This run uses the ASAP7 PDK with modified .lib files. The gates' delay, capacitance and power values were changed, so the results differ from those of the original ASAP7. The other PDK files (.lef, .gds, wire RC) are unchanged.

<file path="src/rtl/line_pkg.sv">
// ============================================================================
// Module      : line_pkg
// Description : Shared constants and types for the line-routing blocks.
// Revision    : 1.0 - initial release
// ============================================================================
`default_nettype none

package line_pkg;

   localparam int LINES  = 8;
   localparam int CODE_W = 3;

   typedef enum logic [0:0] {
      ST_IDLE  = 1'b0,
      ST_OFFER = 1'b1
   } state_t;

endpackage : line_pkg

`default_nettype wire

</file>
<file path="src/rtl/rr_pick.sv">
// ============================================================================
// Module      : rr_pick
// Description : Round-robin selector: lowest pending index at or above ptr,
//               wrapping to the lowest pending index overall.
// Revision    : 1.0 - initial release
// ============================================================================
`default_nettype none

module rr_pick
   import line_pkg::*;
#(
   parameter int N = LINES,
   parameter int W = $clog2(N)
) (
   input  logic [N-1:0] pending,
   input  logic [W-1:0] ptr,
   output logic [W-1:0] idx,
   output logic         found
);

   logic [W-1:0] cand;

   // Scan from the farthest offset down so the nearest offset from ptr wins;
   // N is a power of two, so W-bit wrap of ptr + k is exactly mod N.
   always_comb begin
      idx   = '0;
      found = 1'b0;
      cand  = '0;
      for (int k = N - 1; k >= 0; k--) begin
         cand = ptr + W'(k);
         if (pending[cand]) begin
            idx   = cand;
            found = 1'b1;
         end
      end
   end

endmodule : rr_pick

`default_nettype wire

</file>
<file path="src/rtl/rr_line_encoder.sv">
// ============================================================================
// Module      : rr_line_encoder
// Description : Latches one-hot request pulses and offers them one at a time
//               as a binary index over valid/ready, in round-robin order.
// Revision    : 1.0 - initial release
// ============================================================================
`default_nettype none

module rr_line_encoder
   import line_pkg::*;
#(
   parameter  int N = LINES,
   localparam int W = $clog2(N)
) (
   input  logic         clk,
   input  logic         rst,
   input  logic [N-1:0] I,
   output logic [W-1:0] Y,
   output logic         valid,
   input  logic         ready,
   output logic [N-1:0] pending,
   output logic         lost
);

   state_t       state_q, state_d;
   logic [N-1:0] pending_q, pending_d;
   logic [W-1:0] ptr_q, ptr_d;
   logic [W-1:0] y_q, y_d;
   logic         lost_q, lost_d;

   logic [N-1:0] clr;
   logic [W-1:0] pick_idx;
   logic         pick_found;

   rr_pick #(
      .N (N),
      .W (W)
   ) u_pick (
      .pending (pending_q),
      .ptr     (ptr_q),
      .idx     (pick_idx),
      .found   (pick_found)
   );

   // A new request on the line being accepted wins over the clear.
   always_comb begin
      clr = '0;
      if ((state_q == ST_OFFER) && ready) begin
         clr[y_q] = 1'b1;
      end
      pending_d = I | (pending_q & ~clr);
      lost_d    = |(I & pending_q & ~clr);
   end

   always_comb begin
      state_d = state_q;
      ptr_d   = ptr_q;
      y_d     = y_q;
      case (state_q)
         ST_IDLE: begin
            if (pick_found) begin
               y_d     = pick_idx;
               state_d = ST_OFFER;
            end
         end
         ST_OFFER: begin
            if (ready) begin
               ptr_d   = y_q + W'(1);
               state_d = ST_IDLE;
            end
         end
         default: state_d = ST_IDLE;
      endcase
   end

   always_ff @(posedge clk) begin
      if (rst) begin
         state_q   <= ST_IDLE;
         pending_q <= '0;
         ptr_q     <= '0;
         y_q       <= '0;
         lost_q    <= 1'b0;
      end else begin
         state_q   <= state_d;
         pending_q <= pending_d;
         ptr_q     <= ptr_d;
         y_q       <= y_d;
         lost_q    <= lost_d;
      end
   end

   assign Y       = y_q;
   assign valid   = (state_q == ST_OFFER);
   assign pending = pending_q;
   assign lost    = lost_q;

endmodule : rr_line_encoder

`default_nettype wire

</file>
<file path="config.mk">
export PLATFORM = asap7
export DESIGN_NAME = rr_line_encoder
export DESIGN_NICKNAME = d
export VERILOG_FILES = /design/src/rtl/line_pkg.sv /design/src/rtl/rr_pick.sv /design/src/rtl/rr_line_encoder.sv
export SDC_FILE = /design/constraint.sdc
export NUM_CORES = 1
export LEC_CHECK = 0
export BUFFER_PORTS_ARGS = -buffer_cell BUFx4_ASAP7_75t_R
export CORE_MARGIN = 0.75
export CORE_UTILIZATION = 55
export CORNER = WC
export CTS_BUF_LIST = BUFx16f_ASAP7_75t_R
export DETAILED_ROUTE_END_ITERATION = 16
export PLACE_DENSITY = 0.78
export SLEW_MARGIN = 40
export SYNTH_ARGS = -nofsm -noshare
export SYNTH_HDL_FRONTEND = slang
export SYNTH_SLANG_ARGS = --single-unit
export WC_NLDM_LIB_FILES = /design/modified/asap7sc7p5t_AO_RVT_SS_nldm_211120.lib /design/modified/asap7sc7p5t_INVBUF_RVT_SS_nldm_220122.lib /design/modified/asap7sc7p5t_OA_RVT_SS_nldm_211120.lib /design/modified/asap7sc7p5t_SIMPLE_RVT_SS_nldm_211120.lib /design/modified/asap7sc7p5t_SEQ_RVT_SS_nldm_220123.lib
</file>
<file path="constraint.sdc">
# times in ps, capacitances in fF
create_clock -name clk -period 840 [get_ports clk]
set_input_delay 126 -clock clk [delete_from_list [all_inputs] [get_ports clk]]
set_output_delay 126 -clock clk [all_outputs]
set_load 10 [all_outputs]
</file>
<file path="asap7_excerpts/config.mk">
# From asap7/config.mk (excerpt)
# The design's config.mk overrides what is set with ?=.
export DONT_USE_CELLS          = *x1p*_ASAP7* *xp*_ASAP7*
export DONT_USE_CELLS          += SDF* ICG*
export PLACE_DENSITY ?= 0.60
export MIN_ROUTING_LAYER       ?= M2
export MIN_CLK_ROUTING_LAYER   ?= M4
export MAX_ROUTING_LAYER       ?= M7
</file>
<file path="asap7_excerpts/tech.lef">
# From asap7/lef/asap7_tech_1x_201209.lef (excerpt)
LAYER M2
  TYPE ROUTING ;
  DIRECTION HORIZONTAL ;
  WIDTH 0.018 ;
  PITCH 0.045 0.036 ;
END M2
LAYER M3
  TYPE ROUTING ;
  DIRECTION VERTICAL ;
  PITCH 0.036 ;
  WIDTH 0.018 ;
END M3
LAYER M4
  TYPE ROUTING ;
  DIRECTION HORIZONTAL ;
  PITCH 0.048 ;
  WIDTH 0.024 ;
END M4
LAYER M5
  TYPE ROUTING ;
  DIRECTION VERTICAL ;
  PITCH 0.048 ;
  WIDTH 0.024 ;
END M5
LAYER M6
  TYPE ROUTING ;
  DIRECTION HORIZONTAL ;
  PITCH 0.064 ;
  WIDTH 0.032 ;
END M6
LAYER M7
  TYPE ROUTING ;
  DIRECTION VERTICAL ;
  PITCH 0.064 ;
  WIDTH 0.032 ;
  TYPE ROUTING ;
  DIRECTION VERTICAL ;
END M7
# From asap7/lef/asap7sc7p5t_28_R_1x_220121a.lef (excerpt)
SITE asap7sc7p5t
  CLASS CORE ;
  SIZE 0.054 BY 0.270 ;
END asap7sc7p5t
</file>
<file path="asap7_excerpts/setRC.tcl">
# From asap7/setRC.tcl (excerpt)
# Resistance in kohm and capacitance in fF, per um of wire. Final timing uses extracted values instead.
set_layer_rc -layer M2 -resistance 4.62311E-02 -capacitance 1.84542E-01
set_layer_rc -layer M3 -resistance 3.63251E-02 -capacitance 1.53955E-01
set_layer_rc -layer M4 -resistance 2.03083E-02 -capacitance 1.89434E-01
set_layer_rc -layer M5 -resistance 1.93005E-02 -capacitance 1.71593E-01
set_layer_rc -layer M6 -resistance 1.18619E-02 -capacitance 1.76146E-01
set_layer_rc -layer M7 -resistance 1.25311E-02 -capacitance 1.47030E-01
set_wire_rc -signal -resistance 3.23151E-02 -capacitance 1.73323E-01
set_wire_rc -clock -resistance 5.13971E-02 -capacitance 1.44549E-01
</file>
<file path="asap7_excerpts/modified/cells.lib">
/* Modified .lib (not the original ASAP7 values) */
/* An excerpt, not the whole library; the values are the modified ones that the flow read. Cells:
   for some kinds of gate, the type with the most total area after synthesis of run 1. It also
   covers part of the worst setup path after synthesis of run 1. Some of that path's arcs have their
   delay table, with only the index points near the path's slews and loads. Of an arc's conditions,
   only those that set its delay on the path are kept. The other tables are samples, cut to their
   first index points. Units and nominal conditions, the same in each file, are given once.
   Everything else is left out. */
/* /design/modified/asap7sc7p5t_AO_RVT_SS_nldm_211120.lib (modified) */
library (asap7sc7p5t_AO_RVT_SS_nldm_211120) {
  delay_model : table_lookup;
  capacitive_load_unit (1,ff);
  leakage_power_unit : "1pW";
  time_unit : "1ps";
  voltage_unit : "1V";
  nom_voltage : 0.63;
  lu_table_template (delay_template_7x7_x1) {
    variable_1 : input_net_transition;
    variable_2 : total_output_net_capacitance;
  }
  cell (AO21x1_ASAP7_75t_R) {
    area : 0.08748;
    leakage_power () {
      value : 4180.39;
    }
    pin (Y) {
      direction : output;
      function : "(A1 * A2) + (B)";
      timing () {
        related_pin : "A1";
        timing_sense : positive_unate;
        timing_type : combinational;
        cell_rise (delay_template_7x7_x1) {
          index_1 ("5, 10, 20");
          index_2 ("0.72, 1.44");
          values ( \
            "26.0022, 31.5353", \
            "27.3328, 32.8692", \
            "29.9064, 35.4067" \
          );
        }
      }
    }
    pin (A1) {
      direction : input;
      capacitance : 0.483636;
    }
    pin (A2) {
      direction : input;
      capacitance : 0.496557;
    }
    pin (B) {
      direction : input;
      capacitance : 0.497393;
    }
  }
}
/* /design/modified/asap7sc7p5t_INVBUF_RVT_SS_nldm_220122.lib (modified) */
library (asap7sc7p5t_INVBUF_RVT_SS_nldm_211120) {
  lu_table_template (delay_template_7x7_x1) {
    variable_1 : input_net_transition;
    variable_2 : total_output_net_capacitance;
  }
  power_lut_template (power_template_7x7_x1) {
    variable_1 : input_transition_time;
    variable_2 : total_output_net_capacitance;
  }
  cell (BUFx2_ASAP7_75t_R) {
    area : 0.0729;
    leakage_power () {
      value : 4620.46;
    }
    pin (Y) {
      direction : output;
      function : "A";
      internal_power () {
        related_pin : "A";
        rise_power (power_template_7x7_x1) {
          index_1 ("5, 10");
          index_2 ("1.44, 2.88, 5.76");
          values ( \
            "0.178014, 0.186122, 0.192468", \
            "0.175553, 0.18339, 0.189803" \
          );
        }
      }
    }
    pin (A) {
      direction : input;
      capacitance : 0.379875;
    }
  }
  cell (BUFx6f_ASAP7_75t_R) {
    area : 0.1458;
    pin (Y) {
      direction : output;
      function : "A";
      timing () {
        related_pin : "A";
        timing_sense : positive_unate;
        timing_type : combinational;
        cell_fall (delay_template_7x7_x1) {
          index_1 ("20, 40");
          index_2 ("2.88, 5.76, 11.52");
          values ( \
            "43.2123, 48.2888, 56.7571", \
            "53.5332, 58.6443, 67.0683" \
          );
        }
      }
    }
    pin (A) {
      direction : input;
      capacitance : 0.83943;
    }
  }
  cell (INVx1_ASAP7_75t_R) {
    area : 0.04374;
    leakage_power () {
      value : 1315.31;
    }
    pin (Y) {
      direction : output;
      function : "!A";
      timing () {
        related_pin : "A";
        timing_sense : negative_unate;
        timing_type : combinational;
        cell_fall (delay_template_7x7_x1) {
          index_1 ("20, 40, 80");
          index_2 ("5.76, 11.52, 23.04");
          values ( \
            "39.3659, 68.0181, 125.173", \
            "47.2487, 75.8371, 132.872", \
            "63.1843, 92.0395, 148.583" \
          );
        }
      }
    }
    pin (A) {
      direction : input;
      capacitance : 0.474588;
    }
  }
}
/* /design/modified/asap7sc7p5t_OA_RVT_SS_nldm_211120.lib (modified) */
library (asap7sc7p5t_OA_RVT_SS_nldm_211120) {
  lu_table_template (delay_template_7x7_x1) {
    variable_1 : input_net_transition;
    variable_2 : total_output_net_capacitance;
  }
  power_lut_template (power_template_7x7_x1) {
    variable_1 : input_transition_time;
    variable_2 : total_output_net_capacitance;
  }
  cell (OA211x2_ASAP7_75t_R) {
    area : 0.11664;
    leakage_power () {
      value : 4646.57;
    }
    pin (Y) {
      direction : output;
      function : "(A1 * B * C) + (A2 * B * C)";
      timing () {
        related_pin : "B";
        timing_sense : positive_unate;
        timing_type : combinational;
        when : "(A1 * A2 * C)";
        cell_fall (delay_template_7x7_x1) {
          index_1 ("10, 20, 40");
          index_2 ("1.44, 2.88");
          values ( \
            "67.9611, 75.7428", \
            "71.9644, 79.7428", \
            "80.7449, 88.518" \
          );
        }
      }
      timing () {
        related_pin : "C";
        timing_sense : positive_unate;
        timing_type : combinational;
        when : "(A1 * A2 * B)";
        cell_fall (delay_template_7x7_x1) {
          index_1 ("10, 20, 40");
          index_2 ("1.44, 2.88");
          values ( \
            "71.1115, 78.9636", \
            "75.3197, 83.1849", \
            "84.5983, 92.4193" \
          );
        }
      }
      internal_power () {
        related_pin : "C";
        when : "(!A1 * A2 * B)";
        rise_power (power_template_7x7_x1) {
          index_1 ("5, 10");
          index_2 ("1.44, 2.88, 5.76");
          values ( \
            "0.214864, 0.220495, 0.2285", \
            "0.213854, 0.219501, 0.227581" \
          );
        }
      }
    }
    pin (A1) {
      direction : input;
      capacitance : 0.330338;
    }
    pin (A2) {
      direction : input;
      capacitance : 0.351424;
    }
    pin (B) {
      direction : input;
      capacitance : 0.266408;
    }
    pin (C) {
      direction : input;
      capacitance : 0.273864;
    }
  }
  cell (OA21x2_ASAP7_75t_R) {
    area : 0.10206;
    pin (Y) {
      direction : output;
      function : "(A1 * B) + (A2 * B)";
      timing () {
        related_pin : "A1";
        timing_sense : positive_unate;
        timing_type : combinational;
        cell_fall (delay_template_7x7_x1) {
          index_1 ("20, 40");
          index_2 ("1.44, 2.88");
          values ( \
            "49.8596, 56.4939", \
            "55.7925, 62.383" \
          );
        }
      }
    }
    pin (A1) {
      direction : input;
      capacitance : 0.374494;
    }
    pin (A2) {
      direction : input;
      capacitance : 0.396335;
    }
    pin (B) {
      direction : input;
      capacitance : 0.388074;
    }
  }
}
/* /design/modified/asap7sc7p5t_SIMPLE_RVT_SS_nldm_211120.lib (modified) */
library (asap7sc7p5t_SIMPLE_RVT_SS_nldm_211120) {
  lu_table_template (delay_template_7x7_x1) {
    variable_1 : input_net_transition;
    variable_2 : total_output_net_capacitance;
  }
  cell (AND3x1_ASAP7_75t_R) {
    area : 0.08748;
    leakage_power () {
      value : 3829.81;
    }
    pin (Y) {
      direction : output;
      function : "(A * B * C)";
      timing () {
        related_pin : "A";
        timing_sense : positive_unate;
        timing_type : combinational;
        cell_rise (delay_template_7x7_x1) {
          index_1 ("5, 10, 20");
          index_2 ("0.72, 1.44, 2.88");
          values ( \
            "52.4281, 61.9655, 78.5115", \
            "54.4071, 63.8883, 80.4816", \
            "58.9434, 68.4525, 85.0341" \
          );
        }
      }
    }
    pin (A) {
      direction : input;
      capacitance : 0.482828;
    }
    pin (B) {
      direction : input;
      capacitance : 0.449797;
    }
    pin (C) {
      direction : input;
      capacitance : 0.449102;
    }
  }
  cell (NAND2x1_ASAP7_75t_R) {
    area : 0.08748;
    leakage_power () {
      value : 2141.79;
    }
    pin (Y) {
      direction : output;
      function : "(!A) + (!B)";
      timing () {
        related_pin : "A";
        timing_sense : negative_unate;
        timing_type : combinational;
        cell_rise (delay_template_7x7_x1) {
          index_1 ("5, 10");
          index_2 ("0.72, 1.44");
          values ( \
            "12.5298, 16.5029", \
            "13.9062, 17.9133" \
          );
        }
      }
    }
    pin (A) {
      direction : input;
      capacitance : 0.656678;
    }
    pin (B) {
      direction : input;
      capacitance : 0.656355;
    }
  }
  cell (NOR2x1_ASAP7_75t_R) {
    area : 0.08748;
    leakage_power () {
      value : 3002.62;
    }
    pin (Y) {
      direction : output;
      function : "(!A * !B)";
      timing () {
        related_pin : "A";
        timing_sense : negative_unate;
        timing_type : combinational;
        cell_rise (delay_template_7x7_x1) {
          index_1 ("5, 10, 20");
          index_2 ("0.72, 1.44");
          values ( \
            "17.7098, 23.6154", \
            "19.7825, 25.732", \
            "23.3708, 29.3647" \
          );
        }
      }
    }
    pin (A) {
      direction : input;
      capacitance : 0.648741;
    }
    pin (B) {
      direction : input;
      capacitance : 0.659401;
    }
  }
  cell (OR3x1_ASAP7_75t_R) {
    area : 0.08748;
    leakage_power () {
      value : 1514.19;
    }
    pin (Y) {
      direction : output;
      function : "(A) + (B) + (C)";
      timing () {
        related_pin : "B";
        timing_sense : positive_unate;
        timing_type : combinational;
        cell_fall (delay_template_7x7_x1) {
          index_1 ("10, 20, 40");
          index_2 ("0.72, 1.44");
          values ( \
            "39.601, 44.6191", \
            "41.5137, 46.5369", \
            "45.4743, 50.5108" \
          );
        }
      }
    }
    pin (A) {
      direction : input;
      capacitance : 0.411884;
    }
    pin (B) {
      direction : input;
      capacitance : 0.383177;
    }
    pin (C) {
      direction : input;
      capacitance : 0.383568;
    }
  }
  cell (XNOR2x2_ASAP7_75t_R) {
    area : 0.16038;
    leakage_power () {
      value : 5149.54;
    }
    pin (Y) {
      direction : output;
      function : "(A * B) + (!A * !B)";
      timing () {
        related_pin : "A";
        timing_sense : positive_unate;
        timing_type : combinational;
        when : "B";
        cell_rise (delay_template_7x7_x1) {
          index_1 ("5, 10");
          index_2 ("1.44, 2.88, 5.76");
          values ( \
            "35.1262, 41.6088, 52.8095", \
            "36.584, 43.0688, 54.2707" \
          );
        }
      }
    }
    pin (A) {
      direction : input;
      capacitance : 0.875125;
    }
    pin (B) {
      direction : input;
      capacitance : 0.833027;
    }
  }
}
/* /design/modified/asap7sc7p5t_SEQ_RVT_SS_nldm_220123.lib (modified) */
library (asap7sc7p5t_SEQ_RVT_SS_nldm_220123) {
  lu_table_template (delay_template_7x7) {
    variable_1 : input_net_transition;
    variable_2 : total_output_net_capacitance;
  }
  power_lut_template (passive_power_template_7x1) {
    variable_1 : input_transition_time;
  }
  cell (DFFHQNx1_ASAP7_75t_R) {
    area : 0.2916;
    leakage_power () {
      value : 6170.55;
    }
    pin (QN) {
      direction : output;
      function : "IQN";
      timing () {
        related_pin : "CLK";
        timing_sense : non_unate;
        timing_type : rising_edge;
        cell_rise (delay_template_7x7) {
          index_1 ("5, 10");
          index_2 ("1.44, 2.88, 5.76");
          values ( \
            "101.791, 118.432, 146.51", \
            "104.188, 120.836, 148.909" \
          );
        }
      }
    }
    pin (CLK) {
      direction : input;
      capacitance : 0.451104;
      internal_power () {
        when : "(!D * !QN)";
        fall_power (passive_power_template_7x1) {
          index_1 ("5, 10");
          values ( \
            "0.469354, 0.467167" \
          );
        }
      }
    }
    pin (D) {
      direction : input;
      capacitance : 0.529973;
    }
    ff (IQN,IQNN) {
      clocked_on : "CLK";
      next_state : "!D";
    }
  }
}
</file>
The following results are with the modified .lib, not the original.
Use of the excerpt's cells after synthesis of run 1:

Instances and area
* DFFHQNx1: count 16, total area 4.666 um^2
* OA211x2: count 22, total area 2.566 um^2
* OA21x2: count 18, total area 1.837 um^2
* BUFx2: count 18, total area 1.312 um^2
* NAND2x1: count 14, total area 1.225 um^2
* AO21x1: count 11, total area 0.962 um^2
* XNOR2x2: count 6, total area 0.962 um^2
* INVx1: count 20, total area 0.875 um^2
* OR3x1: count 8, total area 0.700 um^2
* AND3x1: count 7, total area 0.612 um^2
* NOR2x1: count 6, total area 0.525 um^2
* BUFx6f: count 2, total area 0.292 um^2
* other types (17): count 47, total area 5.555 um^2
* total: count 195, total area 22.089 um^2

Worst setup path after synthesis of run 1, arc by arc:

OpenSTA, ideal clock, no wires.

* path type: register to register
* clock arrival at the launching flip-flop: 0.0 ps

Arc by arc
* DFFHQNx1: timing arc CLK -> QN, transitions rise -> rise, input slew 0.0 ps, load capacitance 2.13 fF, arc delay 107.4 ps, arrival at the output 107.4 ps
* INVx1: timing arc A -> Y, transitions rise -> fall, input slew 64.6 ps, load capacitance 10.70 fF, arc delay 81.7 ps, arrival at the output 189.1 ps
* OA211x2: timing arc A2 -> Y, transitions fall -> fall, input slew 115.8 ps, load capacitance 0.75 fF, arc delay 94.5 ps, arrival at the output 283.7 ps
* OR3x1: timing arc B -> Y, transitions fall -> fall, input slew 27.3 ps, load capacitance 0.77 fF, arc delay 43.3 ps, arrival at the output 326.9 ps
* OA211x2: timing arc C -> Y, transitions fall -> fall, input slew 17.6 ps, load capacitance 0.78 fF, arc delay 70.7 ps, arrival at the output 397.7 ps
* OA211x2: timing arc A2 -> Y, transitions fall -> fall, input slew 26.4 ps, load capacitance 1.22 fF, arc delay 66.7 ps, arrival at the output 464.4 ps
* OA21x2: timing arc A1 -> Y, transitions fall -> fall, input slew 29.3 ps, load capacitance 0.38 fF, arc delay 47.8 ps, arrival at the output 512.2 ps
* OR3x1: timing arc B -> Y, transitions fall -> fall, input slew 15.9 ps, load capacitance 0.26 fF, arc delay 37.5 ps, arrival at the output 549.7 ps
* OA211x2: timing arc B -> Y, transitions fall -> fall, input slew 13.0 ps, load capacitance 0.84 fF, arc delay 65.9 ps, arrival at the output 615.6 ps
* BUFx6f: timing arc A -> Y, transitions fall -> fall, input slew 27.3 ps, load capacitance 0.52 fF, arc delay 42.8 ps, arrival at the output 658.5 ps

* arrival: 658.5 ps
* required time: 827.9 ps
* slack: 169.4 ps

The following results are with the modified .lib, not the original.
==> results.sh, run 1 <==
export IMPL_r2r_slack_ps=148
export IMPL_routed_wl_um=452
export IMPL_dieArea_um2=61.4
export IMPL_cts_tree="built"
export IMPL_switching_share=0.291
export IMPL_wl_per_cell_um=1.82
export IMPL_syn_mean_instance_area_um2=0.113
export IMPL_cts_reportedPaths_clkPinSlew_ps=20
export IMPL_timing_worst_setup_path_type="flip-flop to flip-flop"
export IMPL_fin_crit_ps=692
export IMPL_core_area_um2=39.2
export IMPL_antenna_left=0
export IMPL_fmax_mhz=1440
export IMPL_slew_violations=0
export IMPL_cts_setup_buffers=0
export IMPL_start_kind="flip-flop"
export IMPL_drv_cap=0
export IMPL_synth_most_common_cell="OA211x2"
export IMPL_critPathRequiredTime_ps=908
export IMPL_fp_row_count=23
export IMPL_synth_top_area_frac=0.211
export IMPL_die_y_um=7.84
export IMPL_powerDensity_mw_per_mm2=3980
export IMPL_rsz0062_at_grt="false"
export IMPL_dp_hpwl_um=367
export IMPL_tightestPinTransition_ps=174
export IMPL_cp_max_fo=33
export IMPL_netlist_area_um2=22.1
export IMPL_syn_num_nets=206
export IMPL_ys_warnings_count=1
export IMPL_vias_per_cell=7.19
export IMPL_root_buffer="BUFx16f"
export IMPL_grt_pass1_wl_um=756
export IMPL_insertedDiodeCount=0
export IMPL_synthTopCellsByCount="OA211x2, INVx1, BUFx2, OA21x2, DFFHQNx1"
export IMPL_vias=1784
export IMPL_synth_main_ff_cell="DFFHQNx1"
export IMPL_layout_nets=214
export IMPL_hold_violations=0
export IMPL_internal_power_w=0.0000707
export IMPL_switchingPower_w=0.0000293
export IMPL_fin_setup_tns_ps=0
export IMPL_grt_overflow_total=0
export IMPL_drive_above_1_share=0.436
export IMPL_cts_buffers=3
export IMPL_ys_seq_area_frac=0.211
export IMPL_p_comb_frac=0.447
export IMPL_port_buffers=23
export IMPL_cp_data_arrival_time_ps=761
export IMPL_insertion_delay_ps=75
export IMPL_finalSetupViolCount=0
export IMPL_h_tree_depth=1
export IMPL_drc=0
export IMPL_maxSlewHeadroom=0.456
export IMPL_yosysUniqueCellTypes=29
export IMPL_gp_congestion=0.525
export IMPL_vdd_drop_max_mv=1.66
export IMPL_die_w_um=7.84
export IMPL_cts_repair_resize_count=0
export IMPL_holdCritPathClass="primary input to flip-flop"
export IMPL_synthArstFlopShare=0
export IMPL_synthTopCellsByArea="DFFHQNx1, OA211x2, OA21x2"
export IMPL_end_kind="flip-flop"
export IMPL_cts_sinks=16
export IMPL_worst_slack_ps=148
export IMPL_clk_path_buf_depth=2
export IMPL_area_growth_pct=14.5
export IMPL_synth_top_area_cell="DFFHQNx1"
export IMPL_clock_skew_ps=2.36
export IMPL_pre_cts_slack_ps=159
export IMPL_p_clk_frac=0.318
export IMPL_seqPwrFrac=0.235
export IMPL_dr_pass1_iters=3
export IMPL_grt_total_usage=0.0989
export IMPL_status="complete, no violations"
export IMPL_initial_core_util=0.563
export IMPL_ctsHoldBuffers=0
export IMPL_drt_initial_drc_count=37
export IMPL_grt_max_degree=34
export IMPL_design_portCount=24
export IMPL_synthCells=195
export IMPL_finalCritPeriodShare=0.824
export IMPL_first_global_vias=1708
export IMPL_synth_seq_cells=16
export IMPL_p_leak_nw=651
per-stage QoR:
| stage | util | cell area, µm² | instances | total power (W) | hold WS [ps] |
|---|---|---|---|---|---|
| 2_1_floorplan | - | 22.1 | 195 | 0.0000633 | 124 |
| 3_3_place_gp | 0.618 | 24.2 | 244 | 0.0000684 | 139 |
| 3_5_place_dp | 0.618 | 24.3 | 244 | 0.0000688 | 138 |
| 4_1_cts | 0.644 | 25.3 | 248 | 0.000101 | 105 |
| 5_1_grt | 0.644 | 25.3 | 248 | 0.000104 | 106 |
| 6_report | 0.644 | 25.3 | 248 | 0.000101 | 104 |
layout make-up:
class	count	area (µm²)
multi-input cells	138	14.9
fillers	217	14.0
flip-flops and latches	16	4.69
well taps	46	1.34
repair buffers	24	2.49
clock inverters	1	0.0583
clock buffers	3	0.962
inverters	20	0.875
cell usage in the layout (no fill, tap or decap), drive strengths merged, types with 2 or more instances in the layout:
cell and instances:
OR3 8, AO22 4, NOR2 6, INV 21
OA211 22, OR4 3, AOI22 2, NOR3 2
OA21 18, AO21 11, AO221 2, DFFHQN 16
OAI21 4, AO32 2, BUF 27, XNOR2 6
AND2 4, OR2 7, NAND2 14, AND3 7
AOI21 8, AND4 3
worst paths after layout:
check	from	end	depth (start not counted)
max	ptr_q[1]	Y[0]	8
min	rst	Y[2]	3
max reg2reg	ptr_q[1]	Y[0]	8
min reg2reg	Y[2]	Y[2]	2
state kept, by name, indices dropped and copies added, names as in the netlist:
signal / flops
Y: 3
lost: 1
pending: 8
ptr_q: 3
valid: 1
power by group through the flow:
stage / sequential, W / clock (W) / combinational (W)
6_report: 0.0000237 / 0.0000320 / 0.0000449
5_1_grt: 0.0000239 / 0.0000329 / 0.0000469
4_1_cts: 0.0000236 / 0.0000321 / 0.0000448
3_5_place_dp: 0.0000241 / 0 / 0.0000447
3_3_place_gp: 0.0000240 / 0 / 0.0000443
2_1_floorplan: 0.0000229 / 0 / 0.0000403
critical path: stages, from the launching register on:
cell	delay [ps]
DFFHQNx3	216
OR2x2	65
XNOR2x2	62
NOR3x1	42
OA211x2	72
OA211x2	70
OA21x2	49
OR3x1	38
OA211x2	65
layer usage:
layer	up-vias	routed length, µm	GRT usage
M1	707	-	-
M2	938	164	0.208
M3	122	238	0.219
M4	17	36	0.0238
M5	0	13	0.0229
M6	0	0	0
M7	-	0	0
cells by family after synthesis:
family                 Yosys count  synth area share
AND/OR/NAND/NOR                 55             0.230
XOR/XNOR                         7            0.0508
buffers and inverters           41             0.116
flip-flops                      16             0.211
AO/OA/AOI/OAI                   76             0.392
Power figures use the tool's default switching activity.
==> run 2: changes to the inputs <==
- CORE_UTILIZATION: 55 -> 52
- clock period: 840 -> 603 ps (I/O delays scaled with it)
The following results are with the modified .lib, not the original.
==> run 2 against run 1 <==
  * The run now ends with setup timing unresolved
  * Critical path depth is 1 higher
  * First-iteration DRC count is 54% lower
  * Non-clock buffer count is 8 higher
  * Design area is 6.2% higher
  * Combinational power is 54% higher
  * Register-to-register slack worse by 170 ps
  * Count of clock-buffer cells in the layout stayed put
  * Sequential power is 35% higher
  * Clock skew is 0.47 ps higher
  * Largest power group unchanged
  * Highest routed layer unchanged
==> results.sh, run 2 (same netlist as run 1, synthesis figures left out) <==
export IMPL_drive_above_1_share=0.510
export IMPL_critPathMostFrequentCell="OA211x2"
export IMPL_holdWs_ps=70.3
export IMPL_grt_total_usage=0.0927
export IMPL_start_kind="flip-flop"
export IMPL_insertedDiodeCount=0
export IMPL_fmax_mhz=1590
export IMPL_critPathMaxStageDelay_ps=126
export IMPL_powerDensity_mw_per_mm2=5440
export IMPL_critPathRequiredTime_ps=671
export IMPL_placed_cell_area_um2=25.6
export IMPL_routed_wl_um=475
export IMPL_antenna_left=0
export IMPL_cts_buffers=3
export IMPL_status="finished with violations"
export IMPL_slew_violations=0
export IMPL_vias=1862
export IMPL_n_fill_cell=227
export IMPL_die_w_um=8.02
export IMPL_drt_initial_drc_count=17
export IMPL_power_w=0.000146
export IMPL_cts_tree="built"
export IMPL_end_kind="flip-flop"
export IMPL_hold_violations=0
export IMPL_insertion_delay_ps=76
export IMPL_port_buffers=23
export IMPL_initial_core_util=0.549
export IMPL_rsz0062_at_grt="true"
export IMPL_vdd_drop_max_mv=2.08
export IMPL_area_growth_pct=21.6
export IMPL_cp_max_fo=31
export IMPL_crit_family="compound AO/OA/AOI/OAI gates"
export IMPL_drc=0
export IMPL_crit_buf_inv=1
export IMPL_holdCritPathClass="primary input to flip-flop"
export IMPL_vias_per_cell=7.27
export IMPL_drv_cap=0
export IMPL_layout_nets=222
export IMPL_r2r_end="Y[0]"
export IMPL_cts_setup_buffers=0
export IMPL_cts_sinks=16
export IMPL_tightestPinTransition_ps=127
export IMPL_dp_hpwl_um=390
export IMPL_wl_per_cell_um=1.86
export IMPL_die_y_um=8.02
export IMPL_hold_depth=3
export IMPL_crit_start="ptr_q[1]"
export IMPL_violations="setup timing"
export IMPL_design_portCount=24
export IMPL_cts_reportedPaths_clkPinSlew_ps=20
export IMPL_final_area_um2=26.9
export IMPL_timing_worst_setup_path_type="flip-flop to flip-flop"
export IMPL_clk_path_buf_depth=2
export IMPL_r2r_slack_ps=-26
export IMPL_h_tree_depth=1
export IMPL_grt_max_degree=32
export IMPL_root_buffer="BUFx16f"
export IMPL_gp_congestion=0.548
export IMPL_p_leak_nw=752
export IMPL_reg2regPathDepth=9
export IMPL_dr_pass1_iters=4
export IMPL_largest_reg_flops=8
export IMPL_hold_end="Y[2]"
export IMPL_crit_slowest_cell="DFFHQNx2"
export IMPL_hp_start="rst"
export IMPL_fp_row_count=23
export IMPL_fin_util=0.667
export IMPL_cp_data_arrival_time_ps=697
export IMPL_finalCritPeriodShare=1.04
export IMPL_grt_pass1_wl_um=783
export IMPL_maxSlewHeadroom=0.603
export IMPL_worstPathCellList="BUFx12f -> OR2x6 -> XNOR2x2 -> NOR3x1 -> OA211x2 -> OA211x2 -> OA21x2 -> OR3x1 -> OA211x2"
export IMPL_clock_skew_ps=2.83
export IMPL_first_global_vias=1741
export IMPL_finalSetupViolCount=2
export IMPL_final_common_cell="BUFx4"
export IMPL_worst_slack_ps=-25.7
export IMPL_core_area_um2=40.2
export IMPL_fin_crit_ps=629
export IMPL_layout_common_cells="BUFx4, OA211x2, OA21x2"
export IMPL_grt_overflow_total=0
export IMPL_r2r_start="ptr_q[1]"
export IMPL_dieArea_um2=64.3
-- run 2: changes by cell type in the layout (fill, tap and decap cells not counted), moves of 2 or more --
cell,previous run,this run
INVx2,1,8
BUFx6f,1,8
INVx1,20,13
AO21x1,11,9
AO21x2,0,2
-- run 2: metrics by stage --
stage / std cells / setup TNS (ps) / setup slack [ps]
CTS: 256 / -23.9 / -23.8
global route: 256 / -60.3 / -36.0
detailed placement: 252 / -57.1 / -29.6
floorplan: 195 / -101 / -52.3
global placement: 252 / -26.1 / -19.0
finish: 256 / -29.0 / -25.7
-- run 2: layer usage --
layer	up-vias	share of wire	GRT usage	wire length [µm]
M7	-	0	0	0
M1	723	-	-	-
M3	110	0.51	0.201	244
M4	24	0.076	0.0189	36
M5	0	0.034	0.0258	16
M6	0	0	0	0
M2	1005	0.37	0.199	178
-- run 2: power by group --
group	leakage (nW)	internal (W)	switching, W
Clock	53.3	0.0000351	0.00000981
Sequential	91.8	0.0000291	0.00000276
Combinational	607	0.0000388	0.0000298
-- run 2: worst reg2reg max path: stages (launching register included) --
cell and delay (ps):
DFFHQNx2 126, BUFx12f 69, OR2x6 45, XNOR2x2 54, NOR3x1 38, OA211x2 69, OA211x2 67, OA21x2 49
OR3x1 39, OA211x2 66
-- run 2: how the worst max path moves through the flow --
stage,end,cells past startpoint
2_1_floorplan,Y[0],10
3_3_place_gp,Y[0],9
3_5_place_dp,Y[0],9
4_1_cts,Y[0],9
5_1_grt,Y[0],9
6_report,Y[0],9
-- run 2: final cells by class --
cell class | count | area, µm² | share of cell area
multi-input cells | 138 | 15.1 | 0.561
clock inverters | 1 | 0.0583 | 0.00217
well taps | 46 | 1.34 | 0.0499
inverters | 20 | 0.977 | 0.0364
flip-flops and latches | 16 | 4.68 | 0.174
clock buffers | 3 | 0.962 | 0.0358
repair buffers | 32 | 3.78 | 0.141
-- run 2: repair_timing --
| action | CTS | global route |
|---|---|---|
| resized for setup | 5 | 0 |
| pin swaps | 1 | 2 |
| hold buffers | 0 | 0 |
| setup endpoints to repair | 3 | 3 |
==> run 3: changes to the inputs <==
- CORE_UTILIZATION: 52 -> 55
- clock period: 603 -> 750 ps (I/O delays scaled with it)
The following results are with the modified .lib, not the original.
==> run 3 against run 2 <==
  * Count of clock-buffer cells in the layout stayed put
  * Via count down 4.4%
  * The flow now finishes without violations
  * Die area shrank 4.4%
==> results.sh, run 3 (same netlist as run 1, synthesis figures left out) <==
export IMPL_dp_hpwl_um=369
export IMPL_crit_end="Y[0]"
export IMPL_cp_data_arrival_time_ps=758
export IMPL_r2r_start="ptr_q[1]"
export IMPL_grt_total_usage=0.0946
export IMPL_first_global_vias=1638
export IMPL_cts_sinks=16
export IMPL_routed_wl_um=442
export IMPL_finalCritPeriodShare=0.921
export IMPL_die_w_um=7.84
export IMPL_clock_skew_ps=2.24
export IMPL_end_kind="flip-flop"
export IMPL_powerDensity_mw_per_mm2=4440
export IMPL_dieArea_um2=61.4
export IMPL_initial_core_util=0.563
export IMPL_grt_overflow_total=0
export IMPL_drc=0
export IMPL_vias=1781
export IMPL_insertion_delay_ps=75
export IMPL_h_tree_depth=1
export IMPL_grt_pass1_wl_um=726
export IMPL_root_buffer="BUFx16f"
export IMPL_ctsHoldBuffers=0
export IMPL_clk_path_buf_depth=2
export IMPL_cts_reportedPaths_clkPinSlew_ps=20
export IMPL_grt_max_degree=23
export IMPL_timing_worst_setup_path_type="flip-flop to flip-flop"
export IMPL_insertedDiodeCount=0
export IMPL_drive_above_1_share=0.438
export IMPL_fin_crit_ps=690
export IMPL_start_kind="flip-flop"
export IMPL_fin_setup_tns_ps=0
export IMPL_fp_row_count=23
export IMPL_tightestPinTransition_ps=129
export IMPL_status="complete, no violations"
export IMPL_finalSetupViolCount=0
export IMPL_die_y_um=7.84
export IMPL_gp_congestion=0.547
export IMPL_critPathRequiredTime_ps=818
export IMPL_final_area_um2=25.4
export IMPL_core_area_um2=39.2
export IMPL_rsz0062_at_grt="false"
export IMPL_p_leak_nw=659
export IMPL_slew_violations=0
export IMPL_vias_per_cell=7.15
export IMPL_placed_cell_area_um2=24.4
export IMPL_wl_per_cell_um=1.78
export IMPL_cp_max_fo=22
export IMPL_fmax_mhz=1450
export IMPL_design_portCount=24
export IMPL_drt_initial_drc_count=47
export IMPL_final_common_cell="BUFx4"
export IMPL_drv_cap=0
export IMPL_area_growth_pct=15.0
export IMPL_cts_buffers=3
export IMPL_cts_setup_buffers=0
export IMPL_cts_tree="built"
export IMPL_layout_common_cells="BUFx4, OA211x2, INVx1"
export IMPL_antenna_left=0
export IMPL_cts_repair_resize_count=0
export IMPL_dr_pass1_iters=3
export IMPL_port_buffers=23
export IMPL_hold_violations=0
export IMPL_largest_reg_flops=8
export IMPL_r2r_end="Y[0]"
export IMPL_maxSlewHeadroom=0.596
export IMPL_holdCritPathClass="primary input to flip-flop"
export IMPL_vdd_drop_max_mv=2.32
export IMPL_r2r_slack_ps=60
export IMPL_crit_start="ptr_q[1]"
export IMPL_reg2regPathDepth=9
export IMPL_layout_nets=215
-- run 3: cell count changes in the layout (fill, tap and decap cells not counted), moves of 2 or more --
| cell | previous run | this run |
|---|---|---|
| AO21x1 | 9 | 11 |
| INVx1 | 13 | 20 |
| INVx2 | 8 | 1 |
| BUFx6f | 8 | 2 |
| AO21x2 | 2 | 0 |
-- run 3: how the worst min path moves through the flow --
stage	cells past startpoint	startpoint	endpoint
after global placement	2	Y[2]	Y[2]
after detailed placement	2	Y[2]	Y[2]
final	3	rst	Y[2]
after CTS	3	rst	Y[2]
after floorplan	2	rst	Y[2]
after global routing	3	rst	Y[2]
-- run 3: cell type report --
type                    count  area, µm²
clock inverters             1     0.0583
repair buffers             25       2.64
inverters                  20      0.875
clock buffers               3      0.962
fillers                   199       13.8
multi-input cells         138       14.9
well taps                  46       1.34
flip-flops and latches     16       4.68
-- run 3: power breakdown --
group          switching [W]  leakage, nW  internal [W]
Sequential        0.00000244         91.8     0.0000234
Clock             0.00000760         53.3     0.0000282
Combinational      0.0000229          514     0.0000277
-- run 3: metal layers --
metal | share of wire | global-route usage | wire length, µm
M2 | 0.36 | 0.203 | 157
M3 | 0.54 | 0.210 | 238
M4 | 0.068 | 0.0196 | 30
M5 | 0.034 | 0.0199 | 15
M6 | 0 | 0 | 0
M7 | 0 | 0 | 0
-- run 3: metrics by stage --
| stage | hold WS [ps] | cells | worst slack [ps] | power [W] | utilization |
|---|---|---|---|---|---|
| after floorplan | 121 | 195 | 79.4 | 0.0000708 | - |
| after global placement | 137 | 245 | 76.8 | 0.0000769 | 0.622 |
| after detailed placement | 136 | 245 | 70.7 | 0.0000773 | 0.622 |
| after CTS | 92.1 | 249 | 66.7 | 0.000113 | 0.648 |
| after global routing | 92.7 | 249 | 42.7 | 0.000116 | 0.648 |
| final | 91.8 | 249 | 59.5 | 0.000113 | 0.648 |
-- run 3: worst max-delay path: stages, from the launching register on --
cell and delay, ps:
DFFHQNx2 167, BUFx6f 89, NAND2x1 25, OA211x2 56
AO21x1 48, OAI21x1 49, OA211x2 92, OA21x2 49
OR3x1 39, OA211x2 65
